The PDK used here is ASAP7 with modified .lib files: the timing, capacitance and power values were changed, while the .lef, .gds and wire RC files are unchanged. All results below are for the modified .lib, and differ from what the original PDK gives.

--- src/rtl/col_pkg.sv ---
// Shared sizing, types and FSM state encoding for the column scheduler.
// Latency: n/a (types and constants only).
// Backpressure: n/a.
package col_pkg;

    localparam int ROTATIONAL_RES = 1024;
    localparam int NUM_COLS       = 64;
    localparam int DTHETA_W       = $clog2(ROTATIONAL_RES);
    localparam int COL_W          = $clog2(NUM_COLS);

    typedef logic [DTHETA_W-1:0] dtheta_t;
    typedef logic [COL_W-1:0]    col_idx_t;
    typedef logic [NUM_COLS-1:0] col_mask_t;

    typedef enum logic {
        IDLE  = 1'b0,
        ISSUE = 1'b1
    } sched_state_t;

endpackage

--- src/rtl/lowest_set_idx.sv ---
// Priority encoder: index of the lowest set bit of a mask, plus an any-bit flag.
// Latency: purely combinational.
// Backpressure: none.
module lowest_set_idx #(
    parameter int WIDTH = 64
) (
    input  logic [WIDTH-1:0]         mask,
    output logic [$clog2(WIDTH)-1:0] idx,
    output logic                     any
);

    localparam int IW = $clog2(WIDTH);

    // Scan from the top down so the lowest set bit is the last one written.
    always_comb begin
        idx = '0;
        any = |mask;
        for (int i = WIDTH - 1; i >= 0; i--) begin
            if (mask[i]) begin
                idx = IW'(i);
            end
        end
    end

endmodule

--- src/rtl/col_scheduler.sv ---
// Serialises a per-slice column mask into one column index per valid/ready transfer.
// Latency: first column offered the cycle after the slice strobe; 1 column/cycle when ready.
// Backpressure: col_out/dtheta_out held while col_valid_out & !col_ready_in; new strobe preempts.
module col_scheduler
    import col_pkg::*;
(
    input  logic      clk_in,
    input  logic      rst_n_in,
    input  dtheta_t   dtheta_in,
    input  logic      dtheta_valid_in,
    input  col_mask_t col_indices_in,
    output col_idx_t  col_out,
    output dtheta_t   dtheta_out,
    output logic      col_valid_out,
    input  logic      col_ready_in,
    output logic      busy_out,
    output logic      slice_done_out,
    output logic      overrun_out
);

    sched_state_t state;
    col_mask_t    pending;
    col_mask_t    clr_mask;
    col_mask_t    pend_after;
    col_mask_t    pending_nxt;
    col_idx_t     nxt_idx;
    logic         nxt_any;
    logic         xfer;
    logic         rst_meta;
    logic         rst_n;

    // Reset asserts immediately but is released only on a clock edge.
    always_ff @(posedge clk_in or negedge rst_n_in) begin
        if (!rst_n_in) begin
            rst_meta <= 1'b0;
            rst_n    <= 1'b0;
        end else begin
            rst_meta <= 1'b1;
            rst_n    <= rst_meta;
        end
    end

    // Remove the column accepted this cycle; a new slice strobe replaces whatever remains.
    always_comb begin
        xfer        = col_valid_out & col_ready_in;
        clr_mask    = xfer ? (col_mask_t'(1) << col_out) : '0;
        pend_after  = pending & ~clr_mask;
        pending_nxt = dtheta_valid_in ? col_indices_in : pend_after;
    end

    // Encoding the next pending mask lets col_out be registered without a bubble.
    lowest_set_idx #(
        .WIDTH (NUM_COLS)
    ) u_lowest (
        .mask (pending_nxt),
        .idx  (nxt_idx),
        .any  (nxt_any)
    );

    // Scheduler FSM with all outputs registered.
    always_ff @(posedge clk_in or negedge rst_n) begin
        if (!rst_n) begin
            state          <= IDLE;
            pending        <= '0;
            col_out        <= '0;
            dtheta_out     <= '0;
            col_valid_out  <= 1'b0;
            busy_out       <= 1'b0;
            slice_done_out <= 1'b0;
            overrun_out    <= 1'b0;
        end else begin
            pending       <= pending_nxt;
            col_out       <= nxt_idx;
            col_valid_out <= nxt_any;
            busy_out      <= nxt_any;
            state         <= nxt_any ? ISSUE : IDLE;
            if (dtheta_valid_in) begin
                dtheta_out <= dtheta_in;
            end
            case (state)
                IDLE: begin
                    // An empty slice completes at once without ever offering a column.
                    slice_done_out <= dtheta_valid_in & ~|col_indices_in;
                    overrun_out    <= 1'b0;
                end
                ISSUE: begin
                    // Final column leaving completes the slice even if a new one arrives
                    // together with it; an empty incoming slice also completes at once.
                    slice_done_out <= ~|pend_after | (dtheta_valid_in & ~|col_indices_in);
                    overrun_out    <= dtheta_valid_in & |pend_after;
                end
                default: begin
                    slice_done_out <= 1'b0;
                    overrun_out    <= 1'b0;
                end
            endcase
        end
    end

endmodule

--- config.mk ---
export PLATFORM = asap7
export DESIGN_NAME = col_scheduler
export DESIGN_NICKNAME = d
export VERILOG_FILES = /design/src/rtl/col_pkg.sv /design/src/rtl/lowest_set_idx.sv /design/src/rtl/col_scheduler.sv
export SDC_FILE = /design/constraint.sdc
export NUM_CORES = 1
export LEC_CHECK = 0
export BUFFER_PORTS_ARGS = -buffer_cell BUFx4_ASAP7_75t_R
export CORE_ASPECT_RATIO = 0.75
export CORE_UTILIZATION = 51
export CORNER = TC
export CTS_BUF_LIST = BUFx8_ASAP7_75t_R BUFx16f_ASAP7_75t_R
export CTS_CLUSTER_DIAMETER = 5
export DETAILED_ROUTE_END_ITERATION = 12
export GPL_TIMING_DRIVEN = 0
export PLACE_DENSITY = 0.74
export SLEW_MARGIN = 40
export SYNTH_ARGS = -nofsm -noshare
export SYNTH_HDL_FRONTEND = slang
export SYNTH_SLANG_ARGS = --single-unit
export TC_NLDM_LIB_FILES = /design/modified/asap7sc7p5t_AO_RVT_TT_nldm_211120.lib /design/modified/asap7sc7p5t_INVBUF_RVT_TT_nldm_220122.lib /design/modified/asap7sc7p5t_OA_RVT_TT_nldm_211120.lib /design/modified/asap7sc7p5t_SIMPLE_RVT_TT_nldm_211120.lib /design/modified/asap7sc7p5t_SEQ_RVT_TT_nldm_220123.lib
--- constraint.sdc ---
# times in ps, capacitances in fF
create_clock -name clk_in -period 600 [get_ports clk_in]
set_clock_uncertainty 5 [all_clocks]
set_input_delay 30 -clock clk_in [delete_from_list [all_inputs] [get_ports clk_in]]
set_output_delay 30 -clock clk_in [all_outputs]
set_load 2 [all_outputs]
--- asap7_excerpts/config.mk ---
# From asap7/config.mk (excerpt)
# A value set with ?= is a default, which the design's own settings replace.
export DONT_USE_CELLS          = *x1p*_ASAP7* *xp*_ASAP7*
export DONT_USE_CELLS          += SDF* ICG*
export PLACE_DENSITY ?= 0.60
export MIN_ROUTING_LAYER       ?= M2
export MIN_CLK_ROUTING_LAYER   ?= M4
export MAX_ROUTING_LAYER       ?= M7
--- asap7_excerpts/tech.lef ---
# From asap7/lef/asap7_tech_1x_201209.lef (excerpt)
LAYER M1
  TYPE ROUTING ;
  DIRECTION VERTICAL ;
  PITCH 0.036 ;
  WIDTH 0.018 ;
END M1
LAYER M2
  TYPE ROUTING ;
  DIRECTION HORIZONTAL ;
  WIDTH 0.018 ;
  PITCH 0.045 0.036 ;
END M2
LAYER M3
  TYPE ROUTING ;
  DIRECTION VERTICAL ;
  PITCH 0.036 ;
  WIDTH 0.018 ;
END M3
LAYER M4
  TYPE ROUTING ;
  DIRECTION HORIZONTAL ;
  PITCH 0.048 ;
  WIDTH 0.024 ;
END M4
LAYER M5
  TYPE ROUTING ;
  DIRECTION VERTICAL ;
  PITCH 0.048 ;
  WIDTH 0.024 ;
END M5
LAYER M6
  TYPE ROUTING ;
  DIRECTION HORIZONTAL ;
  PITCH 0.064 ;
  WIDTH 0.032 ;
END M6
LAYER M7
  TYPE ROUTING ;
  DIRECTION VERTICAL ;
  PITCH 0.064 ;
  WIDTH 0.032 ;
  TYPE ROUTING ;
  DIRECTION VERTICAL ;
END M7
# From asap7/lef/asap7sc7p5t_28_R_1x_220121a.lef (excerpt)
SITE asap7sc7p5t
  CLASS CORE ;
  SIZE 0.054 BY 0.270 ;
END asap7sc7p5t
--- asap7_excerpts/setRC.tcl ---
# From asap7/setRC.tcl (excerpt)
# kohm/um and fF/um, for estimates until the routed wires are extracted.
set_layer_rc -layer M2 -resistance 4.62311E-02 -capacitance 1.84542E-01
set_layer_rc -layer M3 -resistance 3.63251E-02 -capacitance 1.53955E-01
set_layer_rc -layer M4 -resistance 2.03083E-02 -capacitance 1.89434E-01
set_layer_rc -layer M5 -resistance 1.93005E-02 -capacitance 1.71593E-01
set_layer_rc -layer M6 -resistance 1.18619E-02 -capacitance 1.76146E-01
set_layer_rc -layer M7 -resistance 1.25311E-02 -capacitance 1.47030E-01
set_wire_rc -signal -resistance 3.23151E-02 -capacitance 1.73323E-01
set_wire_rc -clock -resistance 5.13971E-02 -capacitance 1.44549E-01
--- asap7_excerpts/modified/cells.lib ---
/* Modified .lib (not the original ASAP7 values) */
/* An excerpt, not the whole library; the values are the modified ones that the flow read. Cells:
   for some kinds of gate, the type with the most total area after synthesis (run 1). It also covers
   part of the worst setup path after layout (run 1). Delay tables are given for some arcs of that
   path, cut to the rows and columns near its slews and loads. Further tables are examples, with
   their first few index points only. Units and nominal conditions, the same in each file, are given
   once. Everything else is left out. */
/* /design/modified/asap7sc7p5t_AO_RVT_TT_nldm_211120.lib (modified) */
library (asap7sc7p5t_AO_RVT_TT_nldm_211120) {
  delay_model : table_lookup;
  capacitive_load_unit (1,ff);
  leakage_power_unit : "1pW";
  time_unit : "1ps";
  voltage_unit : "1V";
  nom_voltage : 0.7;
  lu_table_template (delay_template_7x7_x1) {
    variable_1 : input_net_transition;
    variable_2 : total_output_net_capacitance;
  }
  power_lut_template (power_template_7x7_x1) {
    variable_1 : input_transition_time;
    variable_2 : total_output_net_capacitance;
  }
  cell (AO21x1_ASAP7_75t_R) {
    area : 0.08748;
    leakage_power () {
      value : 99.4931;
    }
    pin (Y) {
      direction : output;
      function : "(A1 * A2) + (B)";
      timing () {
        related_pin : "A1";
        timing_sense : positive_unate;
        timing_type : combinational;
        cell_rise (delay_template_7x7_x1) {
          index_1 ("5, 10");
          index_2 ("0.72, 1.44, 2.88");
          values ( \
            "15.4822, 18.521, 24.0427", \
            "16.511, 19.5483, 25.0649" \
          );
        }
      }
      internal_power () {
        related_pin : "B";
        when : "(!A1 * !A2)";
        rise_power (power_template_7x7_x1) {
          index_1 ("5, 10");
          index_2 ("0.72, 1.44, 2.88");
          values ( \
            "0.0798469, 0.0830495, 0.0856715", \
            "0.0765605, 0.0795822, 0.0823006" \
          );
        }
      }
    }
    pin (A1) {
      direction : input;
      capacitance : 0.806236;
    }
    pin (A2) {
      direction : input;
      capacitance : 0.826529;
    }
    pin (B) {
      direction : input;
      capacitance : 0.827569;
    }
  }
}
/* /design/modified/asap7sc7p5t_INVBUF_RVT_TT_nldm_220122.lib (modified) */
library (asap7sc7p5t_INVBUF_RVT_TT_nldm_211120) {
  lu_table_template (delay_template_7x7_x1) {
    variable_1 : input_net_transition;
    variable_2 : total_output_net_capacitance;
  }
  cell (BUFx2_ASAP7_75t_R) {
    area : 0.0729;
    leakage_power () {
      value : 185.539;
    }
    pin (Y) {
      direction : output;
      function : "A";
      timing () {
        related_pin : "A";
        timing_sense : positive_unate;
        timing_type : combinational;
        cell_rise (delay_template_7x7_x1) {
          index_1 ("5, 10, 20");
          index_2 ("1.44, 2.88, 5.76");
          values ( \
            "13.1971, 15.7809, 20.437", \
            "14.5824, 17.1119, 21.8533", \
            "17.0999, 19.6466, 24.282" \
          );
        }
      }
    }
    pin (A) {
      direction : input;
      capacitance : 0.539622;
    }
  }
  cell (INVx1_ASAP7_75t_R) {
    area : 0.04374;
    leakage_power () {
      value : 47.5777;
    }
    pin (Y) {
      direction : output;
      function : "!A";
      timing () {
        related_pin : "A";
        timing_sense : negative_unate;
        timing_type : combinational;
        cell_rise (delay_template_7x7_x1) {
          index_1 ("5, 10");
          index_2 ("0.72, 1.44");
          values ( \
            "6.90715, 9.84125", \
            "8.69936, 11.6159" \
          );
        }
      }
    }
    pin (A) {
      direction : input;
      capacitance : 0.867899;
    }
  }
}
/* /design/modified/asap7sc7p5t_OA_RVT_TT_nldm_211120.lib (modified) */
library (asap7sc7p5t_OA_RVT_TT_nldm_211120) {
  lu_table_template (delay_template_7x7_x1) {
    variable_1 : input_net_transition;
    variable_2 : total_output_net_capacitance;
  }
  cell (OA211x2_ASAP7_75t_R) {
    area : 0.11664;
    pin (Y) {
      direction : output;
      function : "(A1 * B * C) + (A2 * B * C)";
      timing () {
        related_pin : "A1";
        timing_sense : positive_unate;
        timing_type : combinational;
        cell_fall (delay_template_7x7_x1) {
          index_1 ("20, 40");
          index_2 ("1.44, 2.88, 5.76");
          values ( \
            "32.7791, 36.4551, 42.3866", \
            "37.3989, 41.0272, 46.9111" \
          );
        }
      }
      timing () {
        related_pin : "A2";
        timing_sense : positive_unate;
        timing_type : combinational;
        cell_fall (delay_template_7x7_x1) {
          index_1 ("5, 10, 20, 40");
          index_2 ("1.44, 2.88");
          values ( \
            "29.3488, 33.0412", \
            "30.5849, 34.2664", \
            "33.288, 36.9654", \
            "39.4822, 43.1141" \
          );
        }
      }
    }
    pin (A1) {
      direction : input;
      capacitance : 0.575949;
    }
    pin (A2) {
      direction : input;
      capacitance : 0.609951;
    }
    pin (B) {
      direction : input;
      capacitance : 0.464698;
    }
    pin (C) {
      direction : input;
      capacitance : 0.477256;
    }
  }
  cell (OA21x2_ASAP7_75t_R) {
    area : 0.10206;
    leakage_power () {
      value : 190.27;
    }
    pin (Y) {
      direction : output;
      function : "(A1 * B) + (A2 * B)";
      timing () {
        related_pin : "A2";
        timing_sense : positive_unate;
        timing_type : combinational;
        cell_fall (delay_template_7x7_x1) {
          index_1 ("5, 10, 20");
          index_2 ("1.44, 2.88");
          values ( \
            "22.0871, 25.2987", \
            "23.3549, 26.5769", \
            "26.285, 29.5057" \
          );
        }
      }
    }
    pin (A1) {
      direction : input;
      capacitance : 0.654527;
    }
    pin (A2) {
      direction : input;
      capacitance : 0.690171;
    }
    pin (B) {
      direction : input;
      capacitance : 0.675732;
    }
  }
}
/* /design/modified/asap7sc7p5t_SIMPLE_RVT_TT_nldm_211120.lib (modified) */
library (asap7sc7p5t_SIMPLE_RVT_TT_nldm_211120) {
  lu_table_template (delay_template_7x7_x1) {
    variable_1 : input_net_transition;
    variable_2 : total_output_net_capacitance;
  }
  power_lut_template (power_template_7x7_x1) {
    variable_1 : input_transition_time;
    variable_2 : total_output_net_capacitance;
  }
  cell (AND2x2_ASAP7_75t_R) {
    area : 0.08748;
    leakage_power () {
      value : 130.314;
    }
    pin (Y) {
      direction : output;
      function : "(A * B)";
      timing () {
        related_pin : "A";
        timing_sense : positive_unate;
        timing_type : combinational;
        cell_rise (delay_template_7x7_x1) {
          index_1 ("5, 10, 20");
          index_2 ("1.44, 2.88");
          values ( \
            "15.1086, 17.8946", \
            "16.0504, 18.828", \
            "17.8454, 20.6182" \
          );
        }
      }
    }
    pin (A) {
      direction : input;
      capacitance : 0.478493;
    }
    pin (B) {
      direction : input;
      capacitance : 0.521059;
    }
  }
  cell (NAND2x1_ASAP7_75t_R) {
    area : 0.08748;
    leakage_power () {
      value : 106.746;
    }
    pin (Y) {
      direction : output;
      function : "(!A) + (!B)";
      timing () {
        related_pin : "A";
        timing_sense : negative_unate;
        timing_type : combinational;
        cell_rise (delay_template_7x7_x1) {
          index_1 ("5, 10, 20");
          index_2 ("0.72, 1.44");
          values ( \
            "8.50922, 10.9399", \
            "9.91585, 12.4263", \
            "12.9156, 15.3787" \
          );
        }
      }
      internal_power () {
        related_pin : "B";
        rise_power (power_template_7x7_x1) {
          index_1 ("5, 10, 20");
          index_2 ("0.72, 1.44, 2.88");
          values ( \
            "0.162872, 0.169351, 0.174598", \
            "0.156464, 0.16154, 0.167412", \
            "0.150126, 0.153988, 0.159839" \
          );
        }
      }
    }
    pin (A) {
      direction : input;
      capacitance : 1.41596;
    }
    pin (B) {
      direction : input;
      capacitance : 1.41617;
    }
  }
  cell (NOR2x1_ASAP7_75t_R) {
    area : 0.08748;
    leakage_power () {
      value : 97.6547;
    }
    pin (Y) {
      direction : output;
      function : "(!A * !B)";
      timing () {
        related_pin : "A";
        timing_sense : negative_unate;
        timing_type : combinational;
        cell_rise (delay_template_7x7_x1) {
          index_1 ("5, 10, 20");
          index_2 ("0.72, 1.44");
          values ( \
            "10.3507, 13.4797", \
            "12.0276, 15.1813", \
            "14.69, 18.1993" \
          );
        }
      }
    }
    pin (A) {
      direction : input;
      capacitance : 1.13154;
    }
    pin (B) {
      direction : input;
      capacitance : 1.14941;
    }
  }
  cell (OR2x2_ASAP7_75t_R) {
    area : 0.08748;
    pin (Y) {
      direction : output;
      function : "(A) + (B)";
      timing () {
        related_pin : "A";
        timing_sense : positive_unate;
        timing_type : combinational;
        cell_fall (delay_template_7x7_x1) {
          index_1 ("40, 80");
          index_2 ("1.44, 2.88, 5.76");
          values ( \
            "39.2578, 43.5068, 50.578", \
            "47.6349, 52.1351, 59.4144" \
          );
        }
      }
    }
    pin (A) {
      direction : input;
      capacitance : 0.673934;
    }
    pin (B) {
      direction : input;
      capacitance : 0.692616;
    }
  }
  cell (OR3x1_ASAP7_75t_R) {
    area : 0.08748;
    pin (Y) {
      direction : output;
      function : "(A) + (B) + (C)";
      timing () {
        related_pin : "C";
        timing_sense : positive_unate;
        timing_type : combinational;
        cell_fall (delay_template_7x7_x1) {
          index_1 ("10, 20, 40");
          index_2 ("1.44, 2.88, 5.76");
          values ( \
            "40.1851, 47.5038, 60.1267", \
            "42.7478, 50.0363, 62.7004", \
            "47.3274, 54.6664, 67.2948" \
          );
        }
      }
    }
    pin (A) {
      direction : input;
      capacitance : 0.786707;
    }
    pin (B) {
      direction : input;
      capacitance : 0.735572;
    }
    pin (C) {
      direction : input;
      capacitance : 0.735953;
    }
  }
  cell (OR4x1_ASAP7_75t_R) {
    area : 0.10206;
    leakage_power () {
      value : 111.922;
    }
    pin (Y) {
      direction : output;
      function : "(A) + (B) + (C) + (D)";
    }
    pin (A) {
      direction : input;
      capacitance : 0.792913;
    }
    pin (B) {
      direction : input;
      capacitance : 0.733967;
    }
    pin (C) {
      direction : input;
      capacitance : 0.728543;
    }
    pin (D) {
      direction : input;
      capacitance : 0.754419;
    }
  }
  cell (OR5x1_ASAP7_75t_R) {
    area : 0.11664;
    pin (Y) {
      direction : output;
      function : "(A) + (B) + (C) + (D) + (E)";
      timing () {
        related_pin : "E";
        timing_sense : positive_unate;
        timing_type : combinational;
        cell_fall (delay_template_7x7_x1) {
          index_1 ("10, 20");
          index_2 ("0.72, 1.44, 2.88");
          values ( \
            "57.232, 62.7927, 71.7544", \
            "59.5502, 65.1173, 74.0716" \
          );
        }
      }
    }
    pin (A) {
      direction : input;
      capacitance : 0.687159;
    }
    pin (B) {
      direction : input;
      capacitance : 0.624657;
    }
    pin (C) {
      direction : input;
      capacitance : 0.622448;
    }
    pin (D) {
      direction : input;
      capacitance : 0.623286;
    }
    pin (E) {
      direction : input;
      capacitance : 0.672906;
    }
  }
  cell (TIEHIx1_ASAP7_75t_R) {
    area : 0.04374;
    leakage_power () {
      value : 0.868065;
    }
    pin (H) {
      direction : output;
      function : "1";
    }
  }
}
/* /design/modified/asap7sc7p5t_SEQ_RVT_TT_nldm_220123.lib (modified) */
library (asap7sc7p5t_SEQ_RVT_TT_nldm_220123) {
  lu_table_template (delay_template_7x7) {
    variable_1 : input_net_transition;
    variable_2 : total_output_net_capacitance;
  }
  power_lut_template (passive_power_template_7x1) {
    variable_1 : input_transition_time;
  }
  cell (DFFASRHQNx1_ASAP7_75t_R) {
    area : 0.37908;
    leakage_power () {
      value : 389.549;
    }
    pin (QN) {
      direction : output;
      function : "IQN";
      timing () {
        related_pin : "CLK";
        timing_sense : non_unate;
        timing_type : rising_edge;
        cell_fall (delay_template_7x7) {
          index_1 ("10, 20");
          index_2 ("1.44, 2.88");
          values ( \
            "65.8437, 75.8399", \
            "69.5386, 79.5368" \
          );
        }
      }
    }
    pin (CLK) {
      direction : input;
      capacitance : 0.495302;
      internal_power () {
        when : "(!D * !RESETN * !SETN * !QN)";
        rise_power (passive_power_template_7x1) {
          index_1 ("5, 10, 20");
          values ( \
            "0.173559, 0.17167, 0.168498" \
          );
        }
      }
    }
    pin (D) {
      direction : input;
      capacitance : 0.600997;
    }
    pin (RESETN) {
      direction : input;
      capacitance : 0.791575;
    }
    pin (SETN) {
      direction : input;
      capacitance : 1.15501;
    }
    ff (IQN,IQNN) {
      clear : "!SETN";
      clocked_on : "CLK";
      next_state : "!D";
      preset : "!RESETN";
    }
  }
}
# results with the modified .lib
======== The excerpt's cells in the synthesized netlist (run 1) ========
cells by type
  cell                           count  area of all instances (µm²)
  DFFASRHQNx1                    85     32.222
  AO21x1                         104    9.098
  NAND2x1                        61     5.336
  OA21x2                         52     5.307
  INVx1                          84     3.674
  AND2x2                         30     2.624
  NOR2x1                         26     2.274
  BUFx2                          25     1.822
  OR4x1                          15     1.531
  OA211x2                        13     1.516
  OR5x1                          11     1.283
  OR3x1                          14     1.225
  OR2x2                          12     1.050
  TIEHIx1                        1      0.044
  types not in the excerpt (15)  96     10.468
  all cells                      629    79.476

======== Cell delays on the worst setup path of the routed design (run 1) ========
With extracted wires. A load is pins plus wire; the timer also models wire resistance, so a delay can differ from the table's value at that load.
launch
  kind .................................... register to register
  launch clock arrival .................... 42.2 ps
arc by arc
  cell         arc        edge in and out  input wire delay (ps)  input slew (ps)  load capacitance (fF)  cell delay (ps)  arrival at the output (ps)
  DFFASRHQNx1  CLK to QN  rise to fall     0.0                    14.5             2.63                   75.6             117.8
  OR2x2        A to Y     fall to fall     0.3                    40.6             2.52                   42.4             160.5
  OR5x1        E to Y     fall to fall     0.3                    19.2             1.10                   62.3             223.1
  OA211x2      A2 to Y    fall to fall     0.2                    23.3             1.68                   34.9             258.2
  OR3x1        C to Y     fall to fall     0.1                    15.1             1.67                   42.6             300.9
  OA211x2      A1 to Y    fall to fall     0.2                    23.4             1.03                   32.5             333.5
  OA211x2      A2 to Y    fall to fall     0.1                    12.9             1.09                   30.5             364.1
  OA211x2      A2 to Y    fall to fall     0.1                    13.1             0.94                   30.1             394.4
  OA211x2      A2 to Y    fall to fall     0.1                    12.6             1.54                   31.5             426.0
  OA21x2       A2 to Y    fall to fall     0.3                    14.7             0.95                   23.6             449.9
  OA21x2       A2 to Y    fall to fall     0.1                    8.9              0.95                   21.9             471.9
  OA211x2      A2 to Y    fall to fall     0.1                    8.9              0.74                   28.5             500.5
  OA211x2      A2 to Y    fall to fall     0.1                    12.1             0.84                   29.6             530.2
  OA21x2       A2 to Y    fall to fall     0.1                    12.3             0.98                   23.0             553.2
  OA21x2       A2 to Y    fall to fall     0.1                    8.9              0.87                   21.8             575.1
  OA21x2       A2 to Y    fall to fall     0.1                    8.6              1.95                   24.0             599.2
  OA21x2       A1 to Y    fall to fall     0.3                    12.4             0.64                   22.1             621.6
end of the path
  arrival time ............................ 621.7 ps
  required time ........................... 631.5 ps
  path slack .............................. 9.8 ps

# results with the modified .lib
==> qor.yml, run 1 <==
status: "finished, final reports clean"
yosysTopAreaCell: "DFFASRHQNx1"
syn-instance-count: 629
clock_sinks: 85
die-area_um2: 210.3
fin_crit_ps: 590.2
core-area_um2: 151.3
syn_area_per_cell_um2: 0.1264
dr.pass1.iters: 4
num_vias: 7011
max_clock_freq_ghz: 1.694
die_w_um: 16.41
rsz0062_at_grt: "false"
grt_max_degree: 34
fillers: 813
yosys_warnings: 1
yosysSeqAreaShare_pct: 40.54
drive_gt1_share_pct: 31.26
ant_nets: 0
path_clk_slew_ps: 14
io_pins: 98
end_kind: "register"
max_slew_margin_pct: 61.90
synth_area_leaders: "DFFASRHQNx1, AO21x1, NAND2x1"
worstSetupPathType: "register to register"
m3WireLength_um: 992
slew_viol_final: 0
place.gp.congestion: 0.6189
drc_errors: 0
first_iter_violations: 217
clockBufferDepth: 2
dr_wl_m4_um: 383
synth-main-ff-cell: "DFFASRHQNx1"
r2r-start: "col_out[5]"
initial_core_util_pct: 52.55
diodes: 0
fin_area_um2: 98.60
power_density_nw_per_um2: 3936
syn_area_um2: 79.48
crit_path_max_fanout: 3
cp_data_arrival_time_ps: 622
syn2layout_area_growth_pct: 24.07
place_inst: 890
p_leak_uw: 0.08083
grt_first_pass_wirelength_mm: 3.338
r2r_cells: 16
tns_ps: 0
critPathLaunchType: "register"
setup_viol: 0
cap_violations: 0
viasPerCell: 7.679
die_y_um: 12.81
m2_length_um: 778
ctsResizeCount: 0
timing.rr.end: "col_out[1]"
cts_buffers: 9
grtUsageTotal_pct: 12.86
place_hpwl_mm: 1.756
cts_root_buf: "BUFx8"
io_buffers: 96
yosysMostFrequentCell: "AO21x1"
max_slew.worst_pin.slew_ps: 121.9
wl_per_cell_um: 2.419
reg2reg_slack_ps: 10
ys_types: 29
synth_common_cells: "AO21x1, DFFASRHQNx1, INVx1, NAND2x1, OA21x2"
hold_class: "primary input to async pin"
ir_drop_v: 0.001933
yosysTopAreaCellShare_pct: 40.54
clock_latency_ps: 43
stdcell_count: 913
htreeDepth: 3
rows: 39
async_flop_share_pct: 100.0
power_uw: 388.1
finalCritPeriodShare_pct: 98.37
hold_violations: 0
placed_area_um2: 95.95
grt_pass1_vias: 6294
cts_tree: "done"
drt_wl_total_mm: 2.209
postLayoutCoreUtil_pct: 65.19
synth_seq_cells: 85
grt_overflow: 0
fin_nets: 908
required_ps: 631
-- critical path: stages (launching register included) --
cell	delay, ps
DFFASRHQNx1	76
OR2x2	42
OR5x1	62
OA211x2	35
OR3x1	43
OA211x2	32
OA211x2	30
OA211x2	30
OA211x2	31
OA21x2	24
OA21x2	22
OA211x2	29
OA211x2	30
OA21x2	23
OA21x2	22
OA21x2	24
OA21x2	22
-- repair_timing --
item | CTS | global route
setup buffers | 1 | 3
endpoints found under the hold margin | 2 | 0
hold buffers | 3 | 0
setup endpoints to repair | 1 | 1
-- registers in the layout, summed over array words and instances (netlist names) --
signal / flops
slice_done_out: 1
pending: 64
overrun_out: 1
busy_out: 1
col_out: 6
dtheta_out: 10
rst_n: 1
rst_meta: 1
-- logic make-up after synthesis --
family          after synthesis  share of synthesized area (%)
simple gates                223                          25.94
flops                        85                          40.54
buf+inv                     117                          7.833
other cells                   1                        0.05504
compound gates              203                          25.63
-- per-layer routing --
layer / vias up / GRT usage, % / part of all wire (%)
M1: 2512 / - / -
M2: 3758 / 32.13 / 35
M3: 675 / 23.71 / 45
M4: 66 / 5.447 / 17
M5: 0 / 2.261 / 2.4
M6: 0 / 0 / 0
M7: - / 0 / 0
-- per-stage QoR --
step	hold slack, ps	setup WS, ps
floorplan	1.721	29.11
finish	4.661	9.785
detailed placement	16.11	4.011
global placement	15.86	3.742
global route	3.202	3.059
CTS	3.737	0.6891
-- worst max path at each step --
| stage | from | to | slack, ps | depth (start not counted) |
|---|---|---|---|---|
| 6_report | col_out[5] | col_out[1] | 10 | 16 |
| 5_1_grt | col_out[5] | col_out[1] | 3 | 16 |
| 4_1_cts | col_out[5] | col_out[1] | 0.7 | 16 |
| 3_5_place_dp | col_out[4] | col_out[1] | 4 | 16 |
| 3_3_place_gp | col_out[4] | col_out[1] | 4 | 16 |
| 2_1_floorplan | col_out[4] | col_out[1] | 29 | 16 |
-- where the power goes --
part	total [uW]	switching, uW	internal [uW]
clock	131	69.3	61.4
combinational	153	90.2	62.9
sequential	104	8.89	95.4
total	388	168	220
-- cell usage in the layout, fill, tap and decap left out, drive strengths merged, types with 13 or more instances in the layout --
cell	n
OR3	14
AND2	30
BUF	144
INV	94
AND3	24
OA211	13
AO21	104
AND4	21
NOR2	26
OA21	52
OR4	15
DFFASRHQN	85
TIEHI	86
NAND2	61
-- area by class of cell --
class	instances	area, um2	share of cell area [%]
Inverter	87	3.893	3.948
Buffer	30	2.377	2.410
Tie cell	86	3.762	3.815
Multi-Input combinational cell	426	40.98	41.56
Clock buffer	9	1.575	1.597
Timing Repair Buffer	105	11.01	11.16
Clock inverter	7	0.5103	0.5175
Sequential cell	85	32.22	32.68
Tap cell	78	2.274	2.307
(Power assumes the default switching activity.)
==> run 2: changes to the inputs <==
- CORE_ASPECT_RATIO: 0.75 -> 2
# results with the modified .lib
==> qor.yml, run 2 (synthesized netlist as in run 1, its figures left out) <==
hold_violations: 0  # unchanged
regArea_um2: 32.22  # unchanged
finalCritPeriodShare_pct: 97.92  # was 98.37%
clock_latency_ps: 42  # was 43 ps
fin_crit_ps: 587.5  # was 590.2 ps
syn2layout_area_growth_pct: 26.42  # was 24.07%
switching_share_pct: 40.70  # was 43.38%
first_iter_violations: 154  # was 217
path_buf_inv: 0  # unchanged
initial_core_util_pct: 51.77  # was 52.55%
top_register: "pending"  # unchanged
place.gp.congestion: 0.6088  # was 0.6189
diodes: 0  # unchanged
power_frac_comb_pct: 38.4  # was 39.5%
grtUsageTotal_pct: 12.56  # was 12.86%
clkPwrFrac_pct: 35.4  # was 33.7%
power_density_nw_per_um2: 3956  # was 3936 nW/um2
path_clk_slew_ps: 14  # about the same
dr.pass1.iters: 4  # unchanged
ir_drop_v: 0.001818  # was 0.001933 V
power_frac_seq_pct: 26.2  # was 26.9%
max_slew.worst_pin.slew_ps: 123.8  # was 121.9 ps
r2r-start: "col_out[4]"  # was col_out[5]
io_pins: 98  # unchanged
worstSetupPathType: "register to register"  # unchanged
wl_per_cell_um: 2.233  # was 2.419 um
grt_max_degree: 32  # was 34
drive_gt1_share_pct: 31.46  # was 31.26%
setup_viol: 0  # unchanged
cp_common_cell: "OA211x2"  # unchanged
final_cell_mix: "AO21x1, BUFx4, TIEHIx1"  # unchanged
die-area_um2: 212.8  # was 210.3 um2
top_regs: "pending (64), dtheta_out (10), col_out (6)"  # unchanged
num_vias: 6841  # was 7011
htreeDepth: 3  # unchanged
crit_path_max_fanout: 3  # unchanged
die_y_um: 19.65  # was 12.81 um
grt_first_pass_wirelength_mm: 3.239  # was 3.338 mm
timing.hold.ws_ps: 4.313  # was 4.661 ps
crit_slowest_cell: "DFFASRHQNx1"  # unchanged
place_hpwl_mm: 1.734  # was 1.756 mm
max_slew_margin_pct: 61.31  # was 61.90%
critPathMaxStageDelay_ps: 76  # about the same
viasPerCell: 7.082  # was 7.679
p_leak_uw: 0.08179  # was 0.08083 uW
rows: 65  # was 39
path_cells: "OR2x2 -> OR5x1 -> OA211x2 -> OR3x1 -> OA211x2 -> OA211x2 -> OA211x2 -> OA211x2 -> OA21x2 -> OA21x2 -> OA211x2 -> OA211x2 -> OA21x2 -> OA21x2 -> OA21x2 -> OA21x2"  # unchanged
io_buffers: 96  # unchanged
end_kind: "register"  # unchanged
clockBufferDepth: 2  # unchanged
drc_errors: 0  # unchanged
max_clock_freq_ghz: 1.702  # was 1.694 GHz
fillers: 874  # was 813
postLayoutCoreUtil_pct: 65.44  # was 65.19%
clock_sinks: 85  # unchanged
slew_viol_final: 0  # unchanged
cts_buffers: 9  # unchanged
rsz0062_at_grt: "false"  # unchanged
core-area_um2: 153.5  # was 151.3 um2
multi_input_area_um2: 40.98  # unchanged
r2r_cells: 16  # unchanged
path_delay_family: "compound AO/OA/AOI/OAI gates"  # unchanged
cap_violations: 0  # unchanged
timing.rr.end: "col_out[1]"  # unchanged
switchingPower_uw: 161.8  # was 168.4 uW
ctsResizeCount: 0  # unchanged
cts_tree: "done"  # unchanged
power_uw: 397.5  # was 388.1 uW
reg2reg_slack_ps: 12  # was 10 ps
grt_pass1_vias: 6258  # was 6294
critPathLaunchType: "register"  # unchanged
die_w_um: 10.83  # was 16.41 um
grt_overflow: 0  # unchanged
required_ps: 631  # about the same
tns_ps: 0  # unchanged
cts_root_buf: "BUFx8"  # unchanged
largest_reg_flops: 64  # unchanged
hold_class: "primary input to async pin"  # unchanged
ant_nets: 0  # unchanged
fin_nets: 909  # was 908
p_int_uw: 235.6  # was 219.7 uW
layout.cells.most_common: "AO21x1"  # unchanged
status: "finished, final reports clean"  # unchanged
cp_data_arrival_time_ps: 619  # was 622 ps
drt_wl_total_mm: 2.157  # was 2.209 mm
[run 2: final cells by class]
| class | count | share of cell area, % |
|---|---|---|
| Timing Repair Buffer | 106 | 11.04 |
| Tie cell | 86 | 3.744 |
| Tap cell | 130 | 3.773 |
| Buffer | 30 | 2.365 |
| Clock buffer | 12 | 2.090 |
| Clock inverter | 4 | 0.2467 |
| Sequential cell | 85 | 32.07 |
| Multi-Input combinational cell | 426 | 40.79 |
| Inverter | 87 | 3.875 |
[run 2: how the worst max path moves through the flow]
| stage | cells past startpoint | endpoint | startpoint | slack [ps] |
|---|---|---|---|---|
| after floorplan | 16 | col_out[1] | col_out[4] | 29 |
| after global routing | 16 | col_out[1] | col_out[4] | 3 |
| final | 16 | col_out[1] | col_out[4] | 12 |
| after global placement | 16 | col_out[1] | col_out[4] | 4 |
| after CTS | 16 | col_out[1] | col_out[4] | 2 |
| after detailed placement | 16 | col_out[1] | col_out[4] | 4 |
[run 2: power by group through the flow]
| stage | Combinational [uW] | Sequential (uW) | Clock [uW] |
|---|---|---|---|
| global placement | 148 | 106 | 0 |
| finish | 153 | 104 | 141 |
| global route | 158 | 105 | 146 |
| CTS | 151 | 104 | 140 |
| floorplan | 109 | 105 | 0 |
| detailed placement | 150 | 106 | 0 |
[run 2: layer usage]
layer	GRT usage [%]	vias up	routed length, um
M1	-	2514	-
M6	0	0	0
M5	4.030	0	91
M3	27.19	540	1150
M7	0	-	0
M4	2.518	83	253
M2	27.15	3704	661
[run 2: metrics by stage]
step	setup slack [ps]	instance area, um2	std cells
finish	12.50	100.5	966
global route	2.726	100.5	966
CTS	2.173	100.0	961
detailed placement	4.423	97.47	942
global placement	4.303	96.78	940
floorplan	29.11	83.19	714
[run 2: tightest hold or removal path: cells and delay by family]
kind                   cells  cell delay, ps
buffers and inverters      4              51
[run 2: timing repair]
item | in CTS | in global routing
setup buffers | 0 | 5
hold endpoints to repair | 2 | 0
hold buffers | 3 | 0
endpoints found under the setup margin | 0 | 1
==> run 3: changes to the inputs <==
- PLACE_DENSITY: 0.74 -> 0.82
# results with the modified .lib
==> qor.yml, run 3 (synthesized netlist as in run 1, its figures left out) <==
status: "finished, final reports clean"  # unchanged
grtUsageTotal_pct: 12.25  # was 12.56%
place_ws_ps: 2.998  # was 4.423 ps
finalCritPeriodShare_pct: 99.31  # was 97.92%
grt_first_pass_wirelength_mm: 3.183  # was 3.239 mm
viasPerCell: 7.158  # was 7.082
cap_violations: 0  # unchanged
syn2layout_area_growth_pct: 26.16  # was 26.42%
dr.pass1.iters: 4  # unchanged
initial_core_util_pct: 51.77  # unchanged
fin_crit_ps: 595.9  # was 587.5 ps
grt.m3_usage_pct: 26.26  # was 27.19%
drc_errors: 0  # unchanged
place.gp.congestion: 0.6386  # was 0.6088
clockBufferDepth: 2  # unchanged
grt_overflow: 0  # unchanged
r2r_cells: 18  # was 16
grt_max_degree: 30  # was 32
top_regs: "pending (64), dtheta_out (10), col_out (6)"  # unchanged
switching_share_pct: 40.63  # was 40.70%
cts_root_buf: "BUFx8"  # unchanged
cts_buffers: 9  # unchanged
max_slew_margin_pct: 60.63  # was 61.31%
htreeDepth: 3  # unchanged
io_pins: 98  # unchanged
num_vias: 6900  # was 6841
cts_tree: "done"  # unchanged
die-area_um2: 212.8  # unchanged
diodes: 0  # unchanged
worstSetupPathType: "register to register"  # unchanged
stdcell_count: 964  # was 966
switchingPower_uw: 157.0  # was 161.8 uW
fillers: 849  # was 874
regArea_um2: 32.22  # unchanged
top_register: "pending"  # unchanged
timing.final.ws_setup_ps: 4.111  # was 12.50 ps
clkPwrFrac_pct: 33.4  # was 35.4%
die_w_um: 10.83  # unchanged
power_density_nw_per_um2: 3853  # was 3956 nW/um2
place_hpwl_mm: 1.704  # was 1.734 mm
max_slew.worst_pin.slew_ps: 126.0  # was 123.8 ps
use_m4_pct: 2.754  # was 2.518%
ctsResizeCount: 0  # unchanged
ir_drop_v: 0.001556  # was 0.001818 V
clock_sinks: 85  # unchanged
power_frac_seq_pct: 27.0  # was 26.2%
setup.worst_path.end: "col_out[1]"  # unchanged
first_iter_violations: 134  # was 154
p_leak_uw: 0.08129  # was 0.08179 uW
r2r-start: "col_out[5]"  # was col_out[4]
setup_viol: 0  # unchanged
crit_start: "col_out[5]"  # was col_out[4]
largest_reg_flops: 64  # unchanged
hold_violations: 0  # unchanged
place_inst: 942  # unchanged
p_int_uw: 229.3  # was 235.6 uW
power_frac_comb_pct: 39.6  # was 38.4%
die_y_um: 19.65  # unchanged
wl_per_cell_um: 2.182  # was 2.233 um
reg2reg_slack_ps: 4  # was 12 ps
critPathLaunchType: "register"  # unchanged
cp_data_arrival_time_ps: 626  # was 619 ps
use_m2_pct: 26.07  # was 27.15%
slew_viol_final: 0  # unchanged
end_kind: "register"  # unchanged
hold_class: "primary input to async pin"  # unchanged
tns_ps: 0  # unchanged
ant_nets: 0  # unchanged
drive_gt1_share_pct: 31.29  # was 31.46%
path_clk_slew_ps: 13  # was 14 ps
required_ps: 630  # was 631 ps
timing.rr.end: "col_out[1]"  # unchanged
rows: 65  # unchanged
drt_wl_total_mm: 2.103  # was 2.157 mm
grt.busiest_layer: "M3"  # unchanged
final_cell_mix: "AO21x1, BUFx4, TIEHIx1"  # unchanged
clock_latency_ps: 42  # about the same
max_clock_freq_ghz: 1.678  # was 1.702 GHz
multi_input_area_um2: 40.98  # unchanged
io_buffers: 96  # unchanged
fin_nets: 910  # was 909
layout.cells.most_common: "AO21x1"  # unchanged
crit_path_max_fanout: 5  # was 3
core-area_um2: 153.5  # unchanged
postLayoutCoreUtil_pct: 65.31  # was 65.44%
grt_pass1_vias: 6324  # was 6258
==> run 3: how the worst min path moves through the flow <==
| stage | start | to | slack [ps] | cells past startpoint |
|---|---|---|---|---|
| finish | rst_n_in | rst_meta | 6 | 4 |
| global route | rst_n_in | rst_meta | 4 | 4 |
| CTS | rst_n_in | rst_meta | 4 | 4 |
| detailed placement | rst_n_in | rst_meta | 16 | 1 |
| global placement | rst_n_in | rst_n | 16 | 1 |
| floorplan | rst_n_in | rst_meta | 2 | 0 |
==> run 3: worst max-delay path, stage by stage (launching register included) <==
cell and delay [ps]:
DFFASRHQNx1 82, OR2x2 47, BUFx3 16, OR4x1 54
AOI22x1 24, INVx2 11, OA211x2 30, OA211x2 30
OA211x2 31, OA211x2 31, OA211x2 31, OA21x2 23
OA21x2 22, OA211x2 29, OA211x2 31, OA21x2 23
OA21x2 22, OA21x2 23, OA21x2 23
==> run 3: repair_timing <==
action,CTS,global route
gates cloned,0,0
pin swaps,0,5
setup buffers,1,5
hold buffers,3,0
hold endpoints to repair,2,0
endpoints found under the setup margin,1,1
==> run 3: power by group through the flow <==
stage          clock [uW]  combinational [uW]  sequential, uW
3_5_place_dp            0                 149             106
6_report              129                 153             104
3_3_place_gp            0                 147             106
5_1_grt               134                 158             105
4_1_cts               129                 150             104
2_1_floorplan           0                 109             105
==> run 3: cell type report <==
class	instances	area share, %
clock inverter	2	0.1309
sequential	85	32.14
inverter	87	3.882
multi-input combinational	426	40.88
buffer	30	2.370
clock buffer	11	1.919
tie	86	3.752
timing repair buffer	107	11.15
tap	130	3.781
==> run 3: through the flow <==
stage	power (uW)	instance area (um2)	hold WS (ps)
after CTS	383.9	99.83	4.176
after global placement	252.9	96.78	15.89
final	386.3	100.3	5.827
after global routing	397.1	100.3	4.371
after floorplan	213.5	83.19	1.721
after detailed placement	255.4	97.47	15.99
==> run 3: routing by layer <==
metal | wire, um | share of wire, % | vias to the layer above
M6 | 0 | 0 | 0
M5 | 103 | 4.9 | 0
M3 | 1105 | 53 | 599
M2 | 632 | 30 | 3696
M4 | 262 | 12 | 92
M7 | 0 | 0 | -
M1 | - | - | 2513
